Note: the PDK is modified. The flow below ran on IHP SG13G2 with a modified .lib file, in which the cells' delays, pin capacitances and power were randomly rescaled. The results are therefore not those of the original IHP SG13G2. The other PDK files (.lef, .gds, wire RC) are unchanged.

==> config.mk <==
export PLATFORM = ihp-sg13g2
export DESIGN_NAME = uart_tx_module
export DESIGN_NICKNAME = d
export VERILOG_FILES = /design/src/rtl/uart_tx_module.sv
export SDC_FILE = /design/constraint.sdc
export NUM_CORES = 1
export LEC_CHECK = 0
export BUFFER_PORTS_ARGS = -buffer_cell sg13g2_buf_1
export CAP_MARGIN = 0
export CELL_PAD_IN_SITES_DETAIL_PLACEMENT = 2
export CELL_PAD_IN_SITES_GLOBAL_PLACEMENT = 2
export CORE_MARGIN = 24
export CORE_UTILIZATION = 45
export CTS_BUF_LIST = sg13g2_buf_8
export CTS_CLUSTER_DIAMETER = 30
export DETAILED_ROUTE_END_ITERATION = 10
export LIB_FILES = /design/modified/sg13g2_stdcell_typ_1p20V_25C.lib
export PLACE_DENSITY = 0.94
export SKIP_CTS_REPAIR_TIMING = 1
export SYNTH_ARGS = -nofsm -noshare
export SYNTH_HDL_FRONTEND = slang
export SYNTH_SLANG_ARGS = --single-unit
==> constraint.sdc <==
create_clock -name clk -period 2.19 [get_ports clk]
set_clock_uncertainty 0.05 [all_clocks]
set_input_delay 0.219 -clock clk [delete_from_list [all_inputs] [get_ports clk]]
set_output_delay 0.219 -clock clk [all_outputs]
set_load 0.005 [all_outputs]
==> src/rtl/uart_tx_module.sv <==
// UART transmitter: 8 data bits LSB first, optional even/odd parity, 1 or 2
// stop bits. A one-byte holding register lets the producer queue the next
// byte while the current frame shifts, so consecutive frames have no gap.
module uart_tx_module #(
  parameter int CLKS_PER_BIT = 434,
  parameter int PARITY       = 0,
  parameter int STOP_BITS    = 1
) (
  input  logic       clk,
  input  logic       rst,
  input  logic [7:0] data_byte,
  input  logic       data_valid,
  output logic       data_ready,
  output logic       data_line,
  output logic       busy,
  output logic       tx_done
);

  localparam int CNT_W = (CLKS_PER_BIT > 1) ? $clog2(CLKS_PER_BIT) : 1;
  localparam logic [CNT_W-1:0] CNT_LAST  = CNT_W'(CLKS_PER_BIT - 1);
  localparam logic [2:0]       STOP_LAST = 3'(STOP_BITS - 1);

  typedef enum logic [2:0] {
    IDLE  = 3'd0,
    START = 3'd1,
    DATA  = 3'd2,
    PAR   = 3'd3,
    STOP  = 3'd4
  } state_t;

  // Parity bit for a byte: mode 2 is odd parity, anything else even.
  function automatic logic parity_bit(input logic [7:0] b, input int mode);
    logic p;
    if (mode == 2) begin
      p = ~^b;
    end else begin
      p = ^b;
    end
    return p;
  endfunction

  state_t           state_r, state_s;
  logic [7:0]       hold_r, hold_s;
  logic             hold_full_r, hold_full_s;
  logic [7:0]       shift_r, shift_s;
  logic             par_r, par_s;
  logic [2:0]       bit_idx_r, bit_idx_s;
  logic [CNT_W-1:0] cnt_r, cnt_s;
  logic             data_line_r, data_line_s;
  logic             data_ready_r, data_ready_s;
  logic             busy_r, busy_s;
  logic             tx_done_r, tx_done_s;
  logic             bit_end_s;
  logic             load_s;

  // Next-state, datapath and next-output computation for the frame sequencer.
  always_comb begin
    state_s     = state_r;
    hold_s      = hold_r;
    hold_full_s = hold_full_r;
    shift_s     = shift_r;
    par_s       = par_r;
    bit_idx_s   = bit_idx_r;
    cnt_s       = cnt_r;
    load_s      = 1'b0;
    bit_end_s   = (cnt_r == CNT_LAST);

    case (state_r)
      IDLE: begin
        bit_idx_s = 3'd0;
        if (hold_full_r) begin
          load_s = 1'b1;
        end else begin
          state_s = IDLE;
        end
      end
      START: begin
        if (bit_end_s) begin
          state_s   = DATA;
          bit_idx_s = 3'd0;
        end else begin
          state_s = START;
        end
      end
      DATA: begin
        if (bit_end_s) begin
          shift_s = {1'b0, shift_r[7:1]};
          if (bit_idx_r == 3'd7) begin
            bit_idx_s = 3'd0;
            state_s   = (PARITY != 0) ? PAR : STOP;
          end else begin
            bit_idx_s = bit_idx_r + 3'd1;
          end
        end else begin
          state_s = DATA;
        end
      end
      PAR: begin
        if (bit_end_s) begin
          state_s   = STOP;
          bit_idx_s = 3'd0;
        end else begin
          state_s = PAR;
        end
      end
      STOP: begin
        if (bit_end_s) begin
          if (bit_idx_r == STOP_LAST) begin
            bit_idx_s = 3'd0;
            if (hold_full_r) begin
              load_s = 1'b1;
            end else begin
              state_s = IDLE;
            end
          end else begin
            bit_idx_s = bit_idx_r + 3'd1;
          end
        end else begin
          state_s = STOP;
        end
      end
      default: begin
        state_s   = IDLE;
        bit_idx_s = 3'd0;
      end
    endcase

    // Bit timer runs only inside a frame and wraps at every bit boundary.
    if ((state_r != IDLE) && !bit_end_s) begin
      cnt_s = cnt_r + CNT_W'(1);
    end else begin
      cnt_s = '0;
    end

    // Loading drains the holding register; accepting fills it. Loading needs
    // a full register and accepting an empty one, so they never coincide.
    if (load_s) begin
      shift_s     = hold_r;
      par_s       = parity_bit(hold_r, PARITY);
      hold_full_s = 1'b0;
      state_s     = START;
      bit_idx_s   = 3'd0;
    end else if (data_valid && !hold_full_r) begin
      hold_s      = data_byte;
      hold_full_s = 1'b1;
    end else begin
      hold_full_s = hold_full_r;
    end

    // Outputs are registered, so they are derived from the next state.
    case (state_s)
      START:   data_line_s = 1'b0;
      DATA:    data_line_s = shift_s[0];
      PAR:     data_line_s = par_s;
      default: data_line_s = 1'b1;
    endcase
    tx_done_s    = (state_s == STOP) && (cnt_s == CNT_LAST) && (bit_idx_s == STOP_LAST);
    busy_s       = (state_s != IDLE) || hold_full_s;
    data_ready_s = !hold_full_s;
  end

  // State, datapath and output registers; reset aborts any frame in flight.
  always_ff @(posedge clk or posedge rst) begin
    if (rst) begin
      state_r      <= IDLE;
      hold_r       <= 8'h00;
      hold_full_r  <= 1'b0;
      shift_r      <= 8'h00;
      par_r        <= 1'b0;
      bit_idx_r    <= 3'd0;
      cnt_r        <= '0;
      data_line_r  <= 1'b1;
      data_ready_r <= 1'b1;
      busy_r       <= 1'b0;
      tx_done_r    <= 1'b0;
    end else begin
      state_r      <= state_s;
      hold_r       <= hold_s;
      hold_full_r  <= hold_full_s;
      shift_r      <= shift_s;
      par_r        <= par_s;
      bit_idx_r    <= bit_idx_s;
      cnt_r        <= cnt_s;
      data_line_r  <= data_line_s;
      data_ready_r <= data_ready_s;
      busy_r       <= busy_s;
      tx_done_r    <= tx_done_s;
    end
  end

  assign data_line  = data_line_r;
  assign data_ready = data_ready_r;
  assign busy       = busy_r;
  assign tx_done    = tx_done_r;

endmodule

==> ihp-sg13g2_excerpts/config.mk <==
# From ihp-sg13g2/config.mk (excerpt)
# The design's config.mk overrides what is set with ?=.
export DONT_USE_CELLS += \
sg13g2_lgcp_1 \
sg13g2_sighold \
sg13g2_slgcp_1 \
sg13g2_dfrbp_2
export IO_PLACER_V ?= Metal2
export IO_PLACER_H ?= Metal3
export MIN_ROUTING_LAYER    ?= Metal2
export MAX_ROUTING_LAYER    ?= Metal5
==> ihp-sg13g2_excerpts/tech.lef <==
# From ihp-sg13g2/lef/sg13g2_tech.lef (excerpt)
LAYER Metal2
  TYPE ROUTING ;
  DIRECTION VERTICAL ;
  PITCH 0.48 ;
  WIDTH 0.20 ;
END Metal2
LAYER Metal3
  TYPE ROUTING ;
  DIRECTION HORIZONTAL ;
  PITCH 0.42 ;
  WIDTH 0.20 ;
END Metal3
LAYER Metal4
  TYPE ROUTING ;
  DIRECTION VERTICAL ;
  PITCH 0.48 ;
  WIDTH 0.20 ;
END Metal4
LAYER Metal5
  TYPE ROUTING ;
  DIRECTION HORIZONTAL ;
  PITCH 0.42 ;
  WIDTH 0.20 ;
END Metal5
# From ihp-sg13g2/lef/sg13g2_stdcell.lef (excerpt)
SITE CoreSite
  CLASS CORE ;
  SIZE 0.48 BY 3.78 ;
END CoreSite
==> ihp-sg13g2_excerpts/setRC.tcl <==
# From ihp-sg13g2/setRC.tcl (excerpt)
# Resistance in kohm and capacitance in pF, per um of wire. Final timing uses extracted values instead.
set_layer_rc -layer Metal2 -resistance 2.53519E-03 -capacitance 1.69121E-04
set_layer_rc -layer Metal3 -resistance 1.54329E-03 -capacitance 1.82832E-04
set_layer_rc -layer Metal4 -resistance 6.31424E-04 -capacitance 1.66454E-04
set_layer_rc -layer Metal5 -resistance 6.84051E-04 -capacitance 8.57431E-05
set_wire_rc -signal -resistance 2.07259E-03 -capacitance 1.73072E-04
set_wire_rc -clock -resistance 2.48603E-03 -capacitance 1.44812E-04
==> ihp-sg13g2_excerpts/modified/cells.lib <==
/* modified .lib: these are not the original PDK's values */
/* An excerpt, not the whole library; the values are the modified ones that the flow read. Cells:
   for some kinds of gate, the type with the most total area after synthesis of the first run. It
   also covers part of the worst setup path after layout of the first run. Delay tables are given
   for some arcs of that path, cut to the rows and columns near its slews and loads. Of an arc's
   conditions, only those that set its delay on the path are kept. Further tables are examples, with
   their first few index points only. Everything else is left out. */
/* /design/modified/sg13g2_stdcell_typ_1p20V_25C.lib (modified) */
library (sg13g2_stdcell_typ_1p20V_25C) {
  delay_model : table_lookup;
  capacitive_load_unit (1,pf);
  leakage_power_unit : "1pW";
  time_unit : "1ns";
  voltage_unit : "1V";
  nom_voltage : 1.2;
  power_lut_template (POWER_7x7ds1) {
    variable_1 : input_transition_time;
    variable_2 : total_output_net_capacitance;
  }
  lu_table_template (TIMING_DELAY_7x7ds1) {
    variable_1 : input_net_transition;
    variable_2 : total_output_net_capacitance;
  }
  power_lut_template (passive_POWER_7x1ds1) {
    variable_1 : input_transition_time;
  }
  cell (sg13g2_a21o_1) {
    area : 12.7008;
    pin (X) {
      direction : "output";
      function : "((A1*A2)+B1)";
      timing () {
        related_pin : "B1";
        timing_sense : positive_unate;
        timing_type : combinational;
        when : "(A1 * !A2)";
        cell_rise (TIMING_DELAY_7x7ds1) {
          index_1 ("0.0966, 0.174, 0.3294");
          index_2 ("0.001, 0.0234, 0.039");
          values ( \
            "0.093035, 0.165633, 0.212078", \
            "0.115774, 0.190869, 0.237333", \
            "0.147503, 0.227685, 0.274085" \
          );
        }
      }
    }
    pin (A1) {
      direction : "input";
      capacitance : 0.00190231;
    }
    pin (A2) {
      direction : "input";
      capacitance : 0.00196514;
    }
    pin (B1) {
      direction : "input";
      capacitance : 0.00184214;
    }
  }
  cell (sg13g2_a22oi_1) {
    area : 10.8486;
    cell_leakage_power : 231.905;
    pin (Y) {
      direction : "output";
      function : "!((A1*A2)+(B1*B2))";
    }
    pin (A1) {
      direction : "input";
      capacitance : 0.00217253;
    }
    pin (A2) {
      direction : "input";
      capacitance : 0.00216698;
    }
    pin (B1) {
      direction : "input";
      capacitance : 0.00212651;
    }
    pin (B2) {
      direction : "input";
      capacitance : 0.00211077;
    }
  }
  cell (sg13g2_and2_1) {
    area : 9.072;
    cell_leakage_power : 286.229;
    pin (X) {
      direction : "output";
      function : "(A*B)";
    }
    pin (A) {
      direction : "input";
      capacitance : 0.00172894;
    }
    pin (B) {
      direction : "input";
      capacitance : 0.00172456;
    }
  }
  cell (sg13g2_and4_1) {
    area : 14.5152;
    pin (X) {
      direction : "output";
      function : "(A*B*C*D)";
      timing () {
        related_pin : "B";
        timing_sense : positive_unate;
        timing_type : combinational;
        cell_rise (TIMING_DELAY_7x7ds1) {
          index_1 ("0.0186, 0.0966");
          index_2 ("0.001, 0.0234");
          values ( \
            "0.133962, 0.221337", \
            "0.164898, 0.252572" \
          );
        }
      }
    }
    pin (A) {
      direction : "input";
      capacitance : 0.00161144;
    }
    pin (B) {
      direction : "input";
      capacitance : 0.00169714;
    }
    pin (C) {
      direction : "input";
      capacitance : 0.00169401;
    }
    pin (D) {
      direction : "input";
      capacitance : 0.00169942;
    }
  }
  cell (sg13g2_buf_1) {
    area : 7.2576;
    pin (X) {
      direction : "output";
      function : "A";
      timing () {
        related_pin : "A";
        timing_sense : positive_unate;
        timing_type : combinational;
        cell_fall (TIMING_DELAY_7x7ds1) {
          index_1 ("0.0186, 0.0966, 0.174");
          index_2 ("0.0234, 0.039, 0.0648");
          values ( \
            "0.0917073, 0.121358, 0.170143", \
            "0.120816, 0.150522, 0.199346", \
            "0.138944, 0.168744, 0.217698" \
          );
        }
      }
    }
    pin (A) {
      direction : "input";
      capacitance : 0.00178808;
    }
  }
  cell (sg13g2_buf_4) {
    area : 14.5152;
    cell_leakage_power : 705.07;
    pin (X) {
      direction : "output";
      function : "A";
    }
    pin (A) {
      direction : "input";
      capacitance : 0.0029247;
    }
  }
  cell (sg13g2_dfrbpq_1) {
    area : 48.9888;
    cell_leakage_power : 607.514;
    pin (Q) {
      direction : "output";
      function : "IQ";
      timing () {
        related_pin : "CLK";
        timing_sense : non_unate;
        timing_type : rising_edge;
        cell_fall (TIMING_DELAY_7x7ds1) {
          index_1 ("0.0186, 0.0966");
          index_2 ("0.001, 0.0234, 0.039");
          values ( \
            "0.120342, 0.163112, 0.19011", \
            "0.149677, 0.192545, 0.21965" \
          );
        }
      }
    }
    pin (CLK) {
      direction : "input";
      capacitance : 0.00202187;
      internal_power () {
        rise_power (passive_POWER_7x1ds1) {
          index_1 ("0.0186, 0.0966");
          values ( \
            "0.012041, 0.0116199" \
          );
        }
      }
    }
    pin (D) {
      direction : "input";
      capacitance : 0.00103632;
    }
    pin (RESET_B) {
      direction : "input";
      capacitance : 0.00371326;
    }
    ff (IQ,IQN) {
      clear : "RESET_B'";
      clocked_on : "CLK";
      next_state : "D";
    }
  }
  cell (sg13g2_inv_1) {
    area : 5.4432;
    cell_leakage_power : 133.567;
    pin (Y) {
      direction : "output";
      function : "!(A)";
      timing () {
        related_pin : "A";
        timing_sense : negative_unate;
        timing_type : combinational;
        cell_rise (TIMING_DELAY_7x7ds1) {
          index_1 ("0.0186, 0.0966");
          index_2 ("0.001, 0.0234, 0.039");
          values ( \
            "0.0199478, 0.08235, 0.124293", \
            "0.0386384, 0.123558, 0.167172" \
          );
        }
      }
    }
    pin (A) {
      direction : "input";
      capacitance : 0.00246601;
    }
  }
  cell (sg13g2_mux2_1) {
    area : 18.144;
    cell_leakage_power : 342.411;
    pin (X) {
      direction : "output";
      function : "(!S*A0)+(S*A1)";
      timing () {
        related_pin : "A0";
        timing_sense : positive_unate;
        timing_type : combinational;
        cell_rise (TIMING_DELAY_7x7ds1) {
          index_1 ("0.0186, 0.0966");
          index_2 ("0.001, 0.0234");
          values ( \
            "0.102647, 0.1944", \
            "0.148788, 0.240974" \
          );
        }
      }
      internal_power () {
        related_pin : "S";
        rise_power (POWER_7x7ds1) {
          index_1 ("0.0186, 0.0966, 0.174");
          index_2 ("0.001, 0.0234");
          values ( \
            "0.0130705, 0.0136186", \
            "0.012939, 0.0134593", \
            "0.0128941, 0.0133124" \
          );
        }
      }
    }
    pin (A0) {
      direction : "input";
      capacitance : 0.00216883;
    }
    pin (A1) {
      direction : "input";
      capacitance : 0.00225;
    }
    pin (S) {
      direction : "input";
      capacitance : 0.00393924;
    }
  }
  cell (sg13g2_nand2_1) {
    area : 7.2576;
    cell_leakage_power : 95.0574;
    pin (Y) {
      direction : "output";
      function : "!(A*B)";
    }
    pin (A) {
      direction : "input";
      capacitance : 0.00256848;
    }
    pin (B) {
      direction : "input";
      capacitance : 0.00265053;
    }
  }
  cell (sg13g2_nand3_1) {
    area : 9.072;
    pin (Y) {
      direction : "output";
      function : "!(A*B*C)";
      timing () {
        related_pin : "A";
        timing_sense : negative_unate;
        timing_type : combinational;
        cell_fall (TIMING_DELAY_7x7ds1) {
          index_1 ("0.174, 0.3294");
          index_2 ("0.001, 0.0234");
          values ( \
            "0.0599432, 0.17663", \
            "0.0757022, 0.217845" \
          );
        }
      }
    }
    pin (A) {
      direction : "input";
      capacitance : 0.002563;
    }
    pin (B) {
      direction : "input";
      capacitance : 0.00267845;
    }
    pin (C) {
      direction : "input";
      capacitance : 0.00265146;
    }
  }
  cell (sg13g2_nor2_1) {
    area : 7.2576;
    cell_leakage_power : 109.459;
    pin (Y) {
      direction : "output";
      function : "!(A+B)";
    }
    pin (A) {
      direction : "input";
      capacitance : 0.00273661;
    }
    pin (B) {
      direction : "input";
      capacitance : 0.00262715;
    }
  }
  cell (sg13g2_nor4_2) {
    area : 21.7728;
    pin (Y) {
      direction : "output";
      function : "!(A+B+C+D)";
      timing () {
        related_pin : "A";
        timing_sense : negative_unate;
        timing_type : combinational;
        cell_rise (TIMING_DELAY_7x7ds1) {
          index_1 ("0.0186, 0.0966");
          index_2 ("0.001, 0.0468");
          values ( \
            "0.146789, 0.50967", \
            "0.180391, 0.543998" \
          );
        }
      }
    }
    pin (A) {
      direction : "input";
      capacitance : 0.00518299;
    }
    pin (B) {
      direction : "input";
      capacitance : 0.00514544;
    }
    pin (C) {
      direction : "input";
      capacitance : 0.00510485;
    }
    pin (D) {
      direction : "input";
      capacitance : 0.00498057;
    }
  }
  cell (sg13g2_o21ai_1) {
    area : 9.072;
    cell_leakage_power : 150.702;
    pin (Y) {
      direction : "output";
      function : "!((A1+A2)*B1)";
      timing () {
        related_pin : "A1";
        timing_sense : negative_unate;
        timing_type : combinational;
        cell_rise (TIMING_DELAY_7x7ds1) {
          index_1 ("0.0186, 0.0966, 0.174");
          index_2 ("0.001, 0.0234, 0.039");
          values ( \
            "0.078873, 0.26388, 0.390561", \
            "0.112511, 0.302118, 0.429133", \
            "0.134383, 0.334843, 0.462323" \
          );
        }
      }
    }
    pin (A1) {
      direction : "input";
      capacitance : 0.0032704;
    }
    pin (A2) {
      direction : "input";
      capacitance : 0.00324038;
    }
    pin (B1) {
      direction : "input";
      capacitance : 0.00311334;
    }
  }
  cell (sg13g2_or2_1) {
    area : 9.072;
    cell_leakage_power : 136.725;
    pin (X) {
      direction : "output";
      function : "(A+B)";
      timing () {
        related_pin : "A";
        timing_sense : positive_unate;
        timing_type : combinational;
        cell_rise (TIMING_DELAY_7x7ds1) {
          index_1 ("0.0186, 0.0966");
          index_2 ("0.001, 0.0234");
          values ( \
            "0.0721494, 0.156596", \
            "0.119719, 0.204836" \
          );
        }
      }
    }
    pin (A) {
      direction : "input";
      capacitance : 0.00162938;
    }
    pin (B) {
      direction : "input";
      capacitance : 0.0015161;
    }
  }
  cell (sg13g2_xnor2_1) {
    area : 14.5152;
    cell_leakage_power : 418.749;
    pin (Y) {
      direction : "output";
      function : "!(A^B)";
      timing () {
        related_pin : "A";
        timing_sense : non_unate;
        timing_type : combinational;
        cell_rise (TIMING_DELAY_7x7ds1) {
          index_1 ("0.0186, 0.0966, 0.174");
          index_2 ("0.001, 0.0234, 0.039");
          values ( \
            "0.0598357, 0.205057, 0.303982", \
            "0.0901316, 0.240441, 0.339767", \
            "0.108952, 0.271004, 0.371187" \
          );
        }
      }
      internal_power () {
        related_pin : "B";
        rise_power (POWER_7x7ds1) {
          index_1 ("0.0186, 0.0966");
          index_2 ("0.001, 0.0234, 0.039");
          values ( \
            "0.00668191, 0.00665414, 0.00650255", \
            "0.00639867, 0.0065311, 0.00649892" \
          );
        }
      }
    }
    pin (A) {
      direction : "input";
      capacitance : 0.00511583;
    }
    pin (B) {
      direction : "input";
      capacitance : 0.00463036;
    }
  }
}
# results with the modified .lib
Yosys cells after proc, flatten, opt, wreduce, memory -nomap -nowiden
Index checks and enable logic that the tools add are counted.
{ "word_totals": {"register_bits": 37, "inputBits": 11, "out_inout_bits": 4, "word_cells": 73} }
{ "op_classes": {"add_sub_neg": 2, "n_eq_ne": 11, "mux": 28, "bitwise_logic": 1, "reduce_logical": 19} }
{ "ops": {"columns": ["cell", "n"], "rows": [
  ["3-bit 2-to-1 mux", 13],
  ["8-bit 2-to-1 mux", 3],
  ["9-bit == test, second input constant", 2],
  ["3-bit one-hot mux with 5 select lines", 1],
  ["3-bit by 2-bit == test with 1-bit output, second input constant", 4],
  ["9-bit by 1-bit adder with 9-bit output, second input constant", 1],
  ["3-bit == test, second input constant", 3],
  ["3-bit logical NOT", 3],
  ["9-bit 2-to-1 mux", 1],
  ["3-bit one-hot mux with 3 select lines", 1],
  ["8-bit parity", 1],
  ["3-bit by 1-bit == test with 1-bit output, second input constant", 2],
  ["1-bit 2-to-1 mux", 6],
  ["3-bit nonzero test", 2],
  ["1-bit logical AND", 4],
  ["2-bit AND reduction", 2],
  ["2-bit nonzero test", 2],
  ["3-bit by 1-bit adder with 3-bit output, second input constant", 1],
  ["1-bit logical NOT", 3],
  ["1-bit one-hot mux with 3 select lines", 1],
  ["2-bit 2-to-1 mux", 1],
  ["1-bit one-hot mux with 2 select lines", 1],
  ["2-bit OR reduction", 1],
  ["1-bit logical OR", 1],
  ["1-bit inverter", 1]
]} }

Longest topological paths before layout
Gate-level depths: netlist of the first run.
{ "depth": {"word_depth": 8, "depth_mapped": 8, "depth_no_buf": 5} }

Worst setup path before layout of the first run
OpenSTA, ideal clock, no wires.
{ "synth_timing": {"path_kind": "register to register", "from": "register cnt_r[1]", "to": "register tx_done_r (netlist: tx_done)", "setup_ns": 0.094, "arrival_time_ns": 1.154, "t_required_ns": 2.046, "path_slack_ns": 0.892, "stages_incl_launch_ff": 7, "path_buffers": 1, "period_less_slack_ns": 1.298, "cell_sequence": "dfrbpq_1 -> nor4_2 -> and3_1 -> buf_4 -> mux2_1 -> a221oi_1 -> and4_1"} }
{ "synth_via": {"elab_chain_len": 7, "elab_cells_between_ends": 23, "cone_classes": "1 x add/sub; 3 x eq/ne; 14 x mux; 5 x reduce/logical"} }
{ "synth_rtl": {"columns": ["element", "line", "rtl"], "rows": [
  ["start, declared", "48", "logic [CNT_W-1:0] cnt_r, cnt_s;"],
  ["start signal, assigned", "183", "cnt_r <= cnt_s;"],
  ["parallel branches: the longest is 6 deep, another holds 9-bit by 1-bit adder with 9-bit output", null, null],
  ["1-bit logical AND (*)", "157", "tx_done_s = (state_s == STOP) && (cnt_s == CNT_LAST) && (bit_idx_s == STOP_LAST);"],
  ["via tx_done_s", "52", "logic tx_done_r, tx_done_s;"],
  ["end signal, assigned", "187", "tx_done_r <= tx_done_s;"],
  ["end, declared", "52", null]
]} }
Mark *: on every way through the listed nets, which the timed path passes.
A chain may end at the register's enable or synchronous reset.

Worst setup path in the final report of the first run
Ends and elaborated chain as after synthesis.

The excerpt's cells in the synthesized netlist of the first run
{ "synth_cell_usage": {"columns": ["cell_type", "n", "area_um2"], "rows": [
  ["dfrbpq_1", 37, 1812.6],
  ["xnor2_1", 13, 188.7],
  ["mux2_1", 9, 163.3],
  ["nor2_1", 21, 152.4],
  ["o21ai_1", 13, 117.9],
  ["inv_1", 16, 87.1],
  ["nand2_1", 12, 87.1],
  ["nand3_1", 9, 81.6],
  ["a22oi_1", 6, 65.1],
  ["buf_4", 3, 43.5],
  ["a21o_1", 3, 38.1],
  ["buf_1", 5, 36.3],
  ["and2_1", 3, 27.2],
  ["or2_1", 3, 27.2],
  ["nor4_2", 1, 21.8],
  ["and4_1", 1, 14.5],
  ["other types (14)", 32, 368.3],
  ["all cells", 187, 3332.8]
]} }

Slew, load and delay along the final worst setup path of the first run
With extracted wires. A load is pins plus wire; the timer also models wire resistance, so a delay can differ from the table's value at that load.
{ "layout_launch": {"path_kind": "register to register", "launch_clock_arrival_ns": 0.1305} }
{ "layout_arcs": {"columns": ["cell_type", "pins", "edges", "wire_delay_in_ns", "in_slew_ns", "load_pF", "cell_delay_ns"], "rows": [
  ["dfrbpq_1", "CLK->Q", "rise->fall", 0.0000, 0.0204, 0.0249, 0.1663],
  ["nor4_2", "A->Y", "fall->rise", 0.0000, 0.0641, 0.0138, 0.2675],
  ["nand3_1", "A->Y", "rise->fall", 0.0002, 0.2266, 0.0203, 0.1729],
  ["buf_1", "A->X", "fall->fall", 0.0001, 0.1521, 0.0241, 0.1350],
  ["a221oi_1", "B2->Y", "fall->rise", 0.0002, 0.0697, 0.0160, 0.2791],
  ["a21o_1", "B1->X", "rise->rise", 0.0002, 0.2758, 0.0023, 0.1410],
  ["and4_1", "B->X", "rise->rise", 0.0000, 0.0370, 0.0038, 0.1522]
]} }
{ "layout_capture": {"arrival_time_ns": 1.4453, "t_required_ns": 2.1742, "path_slack_ns": 0.7289} }

# results with the modified .lib
==> results of run 1 <==
==> metrics by stage <==
stage          hold WS [ps]  setup slack, ps  cells
6_report                173              729    213
5_1_grt                 191              578    213
4_1_cts                 174              729    213
3_5_place_dp            169              735    201
3_3_place_gp            167              861    201
2_1_floorplan           156              892    187
==> metal layers <==
layer / routed length [µm] / up-vias / track usage
Metal1: - / 717 / -
Metal2: 3280 / 663 / 0.123
Metal3: 2560 / 19 / 0.0766
Metal4: 126 / 0 / 0
Metal5: 0 / - / 0
==> flip-flops by register name, summed over array words and instances, names as in the netlist <==
name         cells
bit_idx_r        3
data_ready       1
shift_r          8
par_r            1
data_line        1
hold_r           8
busy             1
state_r          3
cnt_r            9
tx_done          1
hold_full_r      1
==> how the worst max path moves through the flow <==
stage,startpoint,end,slack (ps),cells past startpoint
floorplan,cnt_r[1]$_DFF_PP0_,tx_done$_DFF_PP0_,890,6
global placement,cnt_r[1]$_DFF_PP0_,tx_done$_DFF_PP0_,860,6
detailed placement,cnt_r[1]$_DFF_PP0_,tx_done$_DFF_PP0_,730,6
CTS,cnt_r[1]$_DFF_PP0_,tx_done$_DFF_PP0_,730,6
global route,cnt_r[1]$_DFF_PP0_,tx_done$_DFF_PP0_,580,6
finish,cnt_r[1]$_DFF_PP0_,tx_done$_DFF_PP0_,730,6
==> report_power, final <==
part | switching (W) | internal, W
logic | 0.000171 | 0.000202
clock network | 0.000145 | 0.000248
registers | 0.000110 | 0.00131
total | 0.000426 | 0.00176
==> cells by family after synthesis <==
logic type / count (synthesis) / share of synthesized area
AND/OR/NAND/NOR: 71 / 0.193
flip-flops: 37 / 0.544
AO/OA/AOI/OAI: 28 / 0.0876
buffers and inverters: 25 / 0.0528
XOR/XNOR: 17 / 0.0740
multiplexers: 9 / 0.0490
==> area by class of cell <==
class	count	area [µm²]	share of cell area
clock inverters	3	16.3	0.00449
flip-flops and latches	37	1810	0.498
repair buffers	23	167	0.0459
multi-input cells	125	1340	0.369
inverters	16	87.1	0.0239
clock buffers	9	212	0.0583
==> worst min-delay path: cells and delay by family, from the launching register on <==
family             cells  cell delay [ps]
and+or+nand+nor        1               20
DFF                    1              130
AOI/OAI and AO/OA      1               40
==> cells in the final DEF, fill, tap and decap left out <==
cell,count
nor2_2,1
a221oi_1,3
nor2b_2,1
dfrbpq_1,37
inv_1,19
nor3_1,4
or4_1,1
nand2_1,12
or2_1,3
nor2_1,21
buf_1,23
and4_1,1
buf_8,9
nor2b_1,2
nand3b_1,1
mux2_1,9
a22oi_1,6
a21o_1,3
o21ai_1,13
and3_1,2
nand4_1,5
nor4_2,1
and2_1,3
nand3_1,9
xnor2_1,13
nor4_1,3
a21oi_1,3
xor2_1,4
and3_2,1
==> impl_metrics.csv, run 1 <==
group,metric,value,unit
outcome,status,"finished clean",
yosys,synthFlopType,"dfrbpq_1",
clock_network,clockRootBuffer,"buf_8",
critical_path,worstReg2RegEnd,"tx_done$_DFF_PP0_",
finish,syn_to_final_growth,9.20,%
critical_path,crit_fanout,6,
detailed_routing,drtAntennaViolNets,0,
global_routing,antenna_found_initial,0,
critical_path,r2r_slack,730,ps
power,p_leak,323,nW
global_routing,grt_overflow,0,
floorplanning,tapCellCount,0,
yosys,synth-seq-area-share,0.544,
detailed_routing,drt-initial-drc-count,62,
critical_path,rr_worst_depth,6,
yosys,ys_warn_count,1,
critical_path,critPathArrivalTime,1450,ps
power,ir_drop,0.00514,V
clock_network,insertion_delay,130,ps
critical_path,crit_buf_inv,1,
global_routing,grt_pass1_vias,1521,
yosys,synth_cell_type_count,30,
sta,rsz0062_at_grt,"no",
finish,final_area,3640,µm²
global_routing,grt_first_pass_wirelength,9490,µm
place,dp_hpwl,4690,µm
hold_path,worstHoldStart,"par_r$_DFF_PP0_",
yosys,synth_common_cells,"37 x dfrbpq_1, 21 x nor2_1, 16 x inv_1, 13 x o21ai_1, 13 x xnor2_1",
yosys,synth.most_common_cell,"dfrbpq_1",
floorplanning,fp.dieH,134,µm
critical_path,endpoint_kind,"flip-flop",
global_routing,grt_use_total,0.0486,
floorplanning,io_pins,15,
finish,num_antenna_cells,0,
yosys,synthCells,187,
power,power.total,0.00219,W
detailed_routing,dr_total_vias,1399,
clock_network,htree_levels,3,
place,io_buffers,14,
critical_path,path_class,"reg2reg",
sta,finalSetupTns,0,ps
finish,fill_cells,443,
place,gp_congestion,0.497,
critical_path,slowest_stage,"a221oi_1",
critical_path,max_stage_delay,280,ps
detailed_routing,drcViolationCount,0,
critical_path,crit_required,2170,ps
yosys,synth_nets,198,
detailed_routing,firstDrtPassIters,4,
sta,period_share,0.667,
power,powerDensity,600,nW/µm²
critical_path,r2r_start,"cnt_r[1]$_DFF_PP0_",
floorplanning,coreArea,7150,µm²
detailed_routing,wl_per_cell,28.0,µm
yosys,yosys_register_bits,37,
floorplanning,start_util,0.466,
floorplanning,die_area,18000,µm²
critical_path,start_kind,"flip-flop",
clock_network,cts_tree,"done",
sta,setup_viol,0,
finish,drive_above_1_share,0.0610,
sta,relSlewSlack,0.782,
clock_network,cts.sinks,37,
yosys,syn_avg_cell_area,17.8,µm²
sta,finalHoldViolCount,0,
hold_path,worstHoldEndpoint,"par_r$_DFF_PP0_",
yosys,synth_area_leaders,"dfrbpq_1 54%, xnor2_1 5.7%, mux2_1 4.9%",
hold_path,hp-class,"reg2reg",
global_routing,grt_max_degree,9,
sta,fin_crit,1460,ps
clock_network,cts_buffer_depth,2,
finish,utilization,0.509,
floorplanning,rows,22,
finish,nNetsFinal,223,
detailed_routing,drt-total-wl,5970,µm
run,maxCapViolCount,0,
place,dpl_cell_area,3410,µm²
critical_path,crit_chain,"nor4_2 -> nand3_1 -> buf_1 -> a221oi_1 -> a21o_1 -> and4_1",
sta,worst_pin_slew,546,ps
sta,fmax,0.684,GHz
detailed_routing,vias_per_cell,6.57,
critical_path,crit_family,"simple AND/OR/NAND/NOR gates",
sta,drv_slew,0,
sta,fanout_violations,0,
clock_network,clk_pin_slew,20,ps
hold_path,hold_depth,2,
yosys,synth_top_area_share,0.544,
yosys,syn_area,3330,µm²
floorplanning,die_x,134,µm
clock_network,cts_made_buffers,9,
yosys,yosysTopAreaCell,"dfrbpq_1",
Power figures use the tool's default switching activity.
==> run 2, diff against run 1 <==
Settings changed: CORE_UTILIZATION 45 to 38, PLACE_DENSITY 0.94 to 0.85.
Clock period 2.19 ns to 1.3 ns, I/O delays scaled along.
# results with the modified .lib
==> impl_metrics.csv, run 2 (synthesis gave the netlist of run 1 again) <==
group,metric,value,unit
global_routing,grt_use_total,0.0458,
floorplanning,die_area,20100,µm²
floorplanning,rows,24,
sta,period_share,0.956,
critical_path,path_class,"reg2reg",
run,maxCapViolCount,0,
place,io_buffers,14,
critical_path,worstReg2RegEnd,"tx_done$_DFF_PP0_",
floorplanning,io_pins,15,
sta,fanout_violations,0,
clock_network,cts_tree,"done",
outcome,status,"finished clean",
finish,reg.largest.list,"cnt_r (9), hold_r (8), shift_r (8)",
critical_path,r2r_start,"cnt_r[2]$_DFF_PP0_",
detailed_routing,dr_total_vias,1445,
finish,fill_cells,555,
detailed_routing,drt-total-wl,6310,µm
critical_path,crit_chain,"nor4_2 -> and3_1 -> mux2_1 -> a221oi_1 -> and4_1",
power,power.total,0.00372,W
finish,top_register,"cnt_r",
finish,syn_to_final_growth,14.0,%
detailed_routing,wl_per_cell,27.4,µm
place,gp_congestion,0.488,
clock_network,clockRootBuffer,"buf_8",
floorplanning,fp.dieH,142,µm
critical_path,endpoint_kind,"flip-flop",
finish,drive_above_1_share,0.109,
detailed_routing,vias_per_cell,6.28,
finish,largest_reg_flops,9,
power,powerDensity,980,nW/µm²
finish,layout_common_cells,"35 x dfrbpq_1, 35 x buf_1, 21 x nor2_1",
sta,worst_pin_slew,205,ps
power,p_leak,425,nW
floorplanning,start_util,0.393,
global_routing,grt_overflow,0,
detailed_routing,drcViolationCount,0,
place,pre_cts_ws,16.7,ps
critical_path,crit_required,1290,ps
detailed_routing,drt-initial-drc-count,101,
critical_path,critPathArrivalTime,1230,ps
power,ir_drop,0.00930,V
sta,setup_viol,0,
global_routing,grt_pass1_vias,1547,
hold_path,hp-class,"in2async",
detailed_routing,firstDrtPassIters,4,
global_routing,grt_max_degree,9,
global_routing,grt_first_pass_wirelength,10000,µm
floorplanning,coreArea,8490,µm²
clock_network,htree_levels,3,
sta,finalHoldViolCount,0,
critical_path,crit_fanout,5,
floorplanning,tapCellCount,0,
sta,fmax,0.804,GHz
sta,worst_slack,56.7,ps
critical_path,r2r_slack,60,ps
critical_path,max_stage_delay,210,ps
critical_path,rr_worst_depth,5,
sta,fin_crit,1240,ps
floorplanning,die_x,142,µm
critical_path,slowest_stage,"mux2_1",
finish,num_antenna_cells,0,
global_routing,antenna_found_initial,0,
clock_network,cts_buffer_depth,2,
detailed_routing,drtAntennaViolNets,0,
finish,nNetsFinal,240,
clock_network,cts.sinks,37,
clock_network,insertion_delay,140,ps
clock_network,cts_made_buffers,9,
clock_network,clk_pin_slew,20,ps
place,dp_hpwl,4690,µm
sta,relSlewSlack,0.918,
critical_path,start_kind,"flip-flop",
sta,drv_slew,0,
-- run 2: cell types whose count changed in the layout (fill, tap and decap cells not counted) --
cell / delta
or2_2: +2
dfrbpq_1: -2
nor3_1: -2
a21oi_2: +1
buf_2: +5
nor3_2: +2
a21oi_1: -1
buf_1: +12
dfrbpq_2: +2
or2_1: -2
-- run 2: critical path, delay by kind of cell (launching register included) --
kind	cells	cell delay, ps
muxes	1	210
DFF	1	150
and+or+nand+nor	3	560
AOI/OAI and AO/OA	1	170
-- run 2: where the power goes --
group / internal (W) / switching, W
Sequential: 0.00221 / 0.000175
Combinational: 0.000362 / 0.000290
Clock: 0.000418 / 0.000268
-- run 2: final cells by class --
type | instances | area [µm²] | area share
Timing Repair Buffer | 40 | 299 | 0.0788
Sequential cell | 37 | 1820 | 0.478
Multi-Input combinational cell | 125 | 1370 | 0.360
Clock buffer | 9 | 212 | 0.0559
Clock inverter | 3 | 16.3 | 0.00430
Inverter | 16 | 87.1 | 0.0229
-- run 2: worst max-delay path by stage --
stage | from | end | slack (ps) | depth (start not counted)
after floorplan | cnt_r[1]$_DFF_PP0_ | tx_done$_DFF_PP0_ | 2 | 6
after CTS | cnt_r[1]$_DFF_PP0_ | shift_r[5]$_DFFE_PP0P_ | -2 | 7
after global routing | bit_idx_r[1]$_DFF_PP0_ | shift_r[5]$_DFFE_PP0P_ | -7 | 7
final | cnt_r[2]$_DFF_PP0_ | tx_done$_DFF_PP0_ | 60 | 5
after detailed placement | cnt_r[1]$_DFF_PP0_ | shift_r[5]$_DFFE_PP0P_ | 20 | 7
after global placement | cnt_r[1]$_DFF_PP0_ | tx_done$_DFF_PP0_ | 90 | 5
-- run 2: stage by stage --
step	TNS (ps)	instance area (µm²)	utilization	hold slack, ps	cells
after floorplan	0	3330	-	156	187
after global placement	0	3490	0.410	169	211
after detailed placement	0	3490	0.410	174	211
after CTS	-2.08	3710	0.437	135	223
after global routing	-8.97	3800	0.447	135	230
final	0	3800	0.447	137	230
-- run 2: metal layers --
layer	up-vias	GRT usage	wire, µm	part of all wire
Metal5	-	0	0	0
Metal4	0	0	51	0.0081
Metal3	12	0.0655	2530	0.40
Metal2	682	0.125	3720	0.59
Metal1	751	-	-	-
==> run 3, diff against run 2 <==
--- a/config.mk
+++ b/config.mk
@@ -7,2 +7,3 @@
 export LEC_CHECK = 0
+export ABC_CLOCK_PERIOD_IN_PS = 1500
 export BUFFER_PORTS_ARGS = -buffer_cell sg13g2_buf_1
@@ -12,3 +13,3 @@
 export CORE_MARGIN = 24
-export CORE_UTILIZATION = 38
+export CORE_UTILIZATION = 45
 export CTS_BUF_LIST = sg13g2_buf_8
@@ -17,3 +18,3 @@
 export LIB_FILES = /design/modified/sg13g2_stdcell_typ_1p20V_25C.lib
-export PLACE_DENSITY = 0.85
+export PLACE_DENSITY = 0.94
 export SKIP_CTS_REPAIR_TIMING = 1
==> constraint.sdc (replaced) <==
create_clock -name clk -period 1.5 [get_ports clk]
set_clock_uncertainty 0.05 [all_clocks]
set_input_delay 0.15 -clock clk [delete_from_list [all_inputs] [get_ports clk]]
set_output_delay 0.15 -clock clk [all_outputs]
set_load 0.02 [all_outputs]
# results with the modified .lib
==> impl_metrics.csv, run 3 (synthesis gave the netlist of run 1 again) <==
group,metric,value,unit
detailed_routing,drcViolationCount,0,
power,ir_drop,0.00639,V
sta,fin_crit,1400,ps
finish,layout_common_cells,"37 x dfrbpq_1, 28 x buf_1, 21 x nor2_1",
global_routing,grt_max_degree,9,
floorplanning,tapCellCount,0,
floorplanning,coreArea,7150,µm²
critical_path,crit_required,1480,ps
clock_network,clk_pin_slew,20,ps
critical_path,rr_worst_depth,6,
place,gp_congestion,0.489,
place,dp_hpwl,4800,µm
global_routing,grt_overflow,0,
global_routing,grt.busiest_layer,"Metal2",
power,powerDensity,878,nW/µm²
sta,rsz0062_at_grt,"no",
critical_path,crit_path_end,"tx_done$_DFF_PP0_",
detailed_routing,drtAntennaViolNets,0,
sta,drv_slew,0,
run,maxCapViolCount,0,
sta,worst_pin_slew,374,ps
floorplanning,io_pins,15,
clock_network,htree_levels,3,
critical_path,endpoint_kind,"flip-flop",
clock_network,cts_buffer_depth,2,
critical_path,worstReg2RegEnd,"tx_done$_DFF_PP0_",
sta,finalSetupTns,0,ps
finish,drive_above_1_share,0.0685,
global_routing,grt_use_metal2,0.144,
global_routing,metal3_usage,0.0786,
sta,fanout_violations,0,
critical_path,critPathArrivalTime,1380,ps
clock_network,cts_made_buffers,9,
floorplanning,fp.dieH,134,µm
outcome,status,"finished clean",
detailed_routing,drt-total-wl,6690,µm
critical_path,path_class,"reg2reg",
sta,period_share,0.931,
global_routing,grt_use_total,0.0537,
clock_network,insertion_delay,130,ps
finish,num_antenna_cells,0,
finish,nNetsFinal,229,
sta,finalHoldViolCount,0,
clock_network,cts_tree,"done",
detailed_routing,dr_total_vias,1450,
finish,utilization,0.517,
sta,relSlewSlack,0.851,
global_routing,grt_pass1_vias,1581,
critical_path,r2r_slack,100,ps
finish,top_register,"cnt_r",
floorplanning,start_util,0.466,
critical_path,crit_fanout,4,
critical_path,crit_start,"cnt_r[6]$_DFF_PP0_",
critical_path,start_kind,"flip-flop",
place,io_buffers,14,
power,p_leak,319,nW
clock_network,cts.sinks,37,
finish,reg.largest.list,"cnt_r (9), hold_r (8), shift_r (8)",
floorplanning,rows,22,
floorplanning,die_x,134,µm
critical_path,r2r_start,"cnt_r[6]$_DFF_PP0_",
finish,layout.cells.most_common,"dfrbpq_1",
detailed_routing,wl_per_cell,30.5,µm
finish,fill_cells,447,
detailed_routing,drt-initial-drc-count,85,
detailed_routing,vias_per_cell,6.62,
hold_path,hp-class,"in2reg",
floorplanning,die_area,18000,µm²
sta,setup_viol,0,
detailed_routing,firstDrtPassIters,4,
finish,syn_to_final_growth,10.8,%
finish,largest_reg_flops,9,
clock_network,clockRootBuffer,"buf_8",
global_routing,use_metal4,0,
global_routing,antenna_found_initial,0,
finish,final_area,3690,µm²
place,dpl_cell_area,3440,µm²
global_routing,grt_first_pass_wirelength,10600,µm
sta,fmax,0.716,GHz
-- run 3: metal layers --
layer | up-vias | wire, µm
Metal2 | 692 | 3910
Metal3 | 23 | 2650
Metal4 | 0 | 133
Metal1 | 735 | -
Metal5 | - | 0
-- run 3: stage by stage --
step           hold WS, ps  instances  total power (W)  worst slack [ps]
6_report               163        219          0.00324               104
5_1_grt                162        219          0.00339              38.7
4_1_cts                155        217          0.00324              75.9
3_5_place_dp           185        205          0.00264              79.6
3_3_place_gp           168        205          0.00257               208
2_1_floorplan          156        187          0.00247               202
-- run 3: where the power goes --
group / internal (W) / switching, W / total [W]
clock network: 0.000362 / 0.000222 / 0.000584
logic: 0.000302 / 0.000275 / 0.000576
registers: 0.00191 / 0.000169 / 0.00208
-- run 3: how the worst min path moves through the flow --
stage                                  endpoint       startpoint  slack, ps  cells after the start
after CTS                 hold_r[0]$_DFFE_PP0P_     data_byte[0]        160                      2
after global routing      hold_r[0]$_DFFE_PP0P_     data_byte[0]        160                      2
after global placement          par_r$_DFF_PP0_  par_r$_DFF_PP0_        170                      2
after detailed placement        par_r$_DFF_PP0_  par_r$_DFF_PP0_        180                      2
after floorplan                 par_r$_DFF_PP0_  par_r$_DFF_PP0_        160                      2
final                     hold_r[2]$_DFFE_PP0P_     data_byte[2]        160                      2
-- run 3: cell type report --
class / count / area, µm² / share of cell area
inverter: 16 / 87.1 / 0.0236
clock inverter: 3 / 16.3 / 0.00442
clock buffer: 9 / 212 / 0.0575
timing repair buffer: 29 / 212 / 0.0575
multi-input combinational: 125 / 1350 / 0.366
sequential: 37 / 1810 / 0.491
-- run 3: critical path: stages, from the launching register on --
cell,delay (ps)
dfrbpq_1,160
nor4_2,190
buf_2,110
and3_1,130
mux2_1,210
a221oi_1,240
and4_1,200
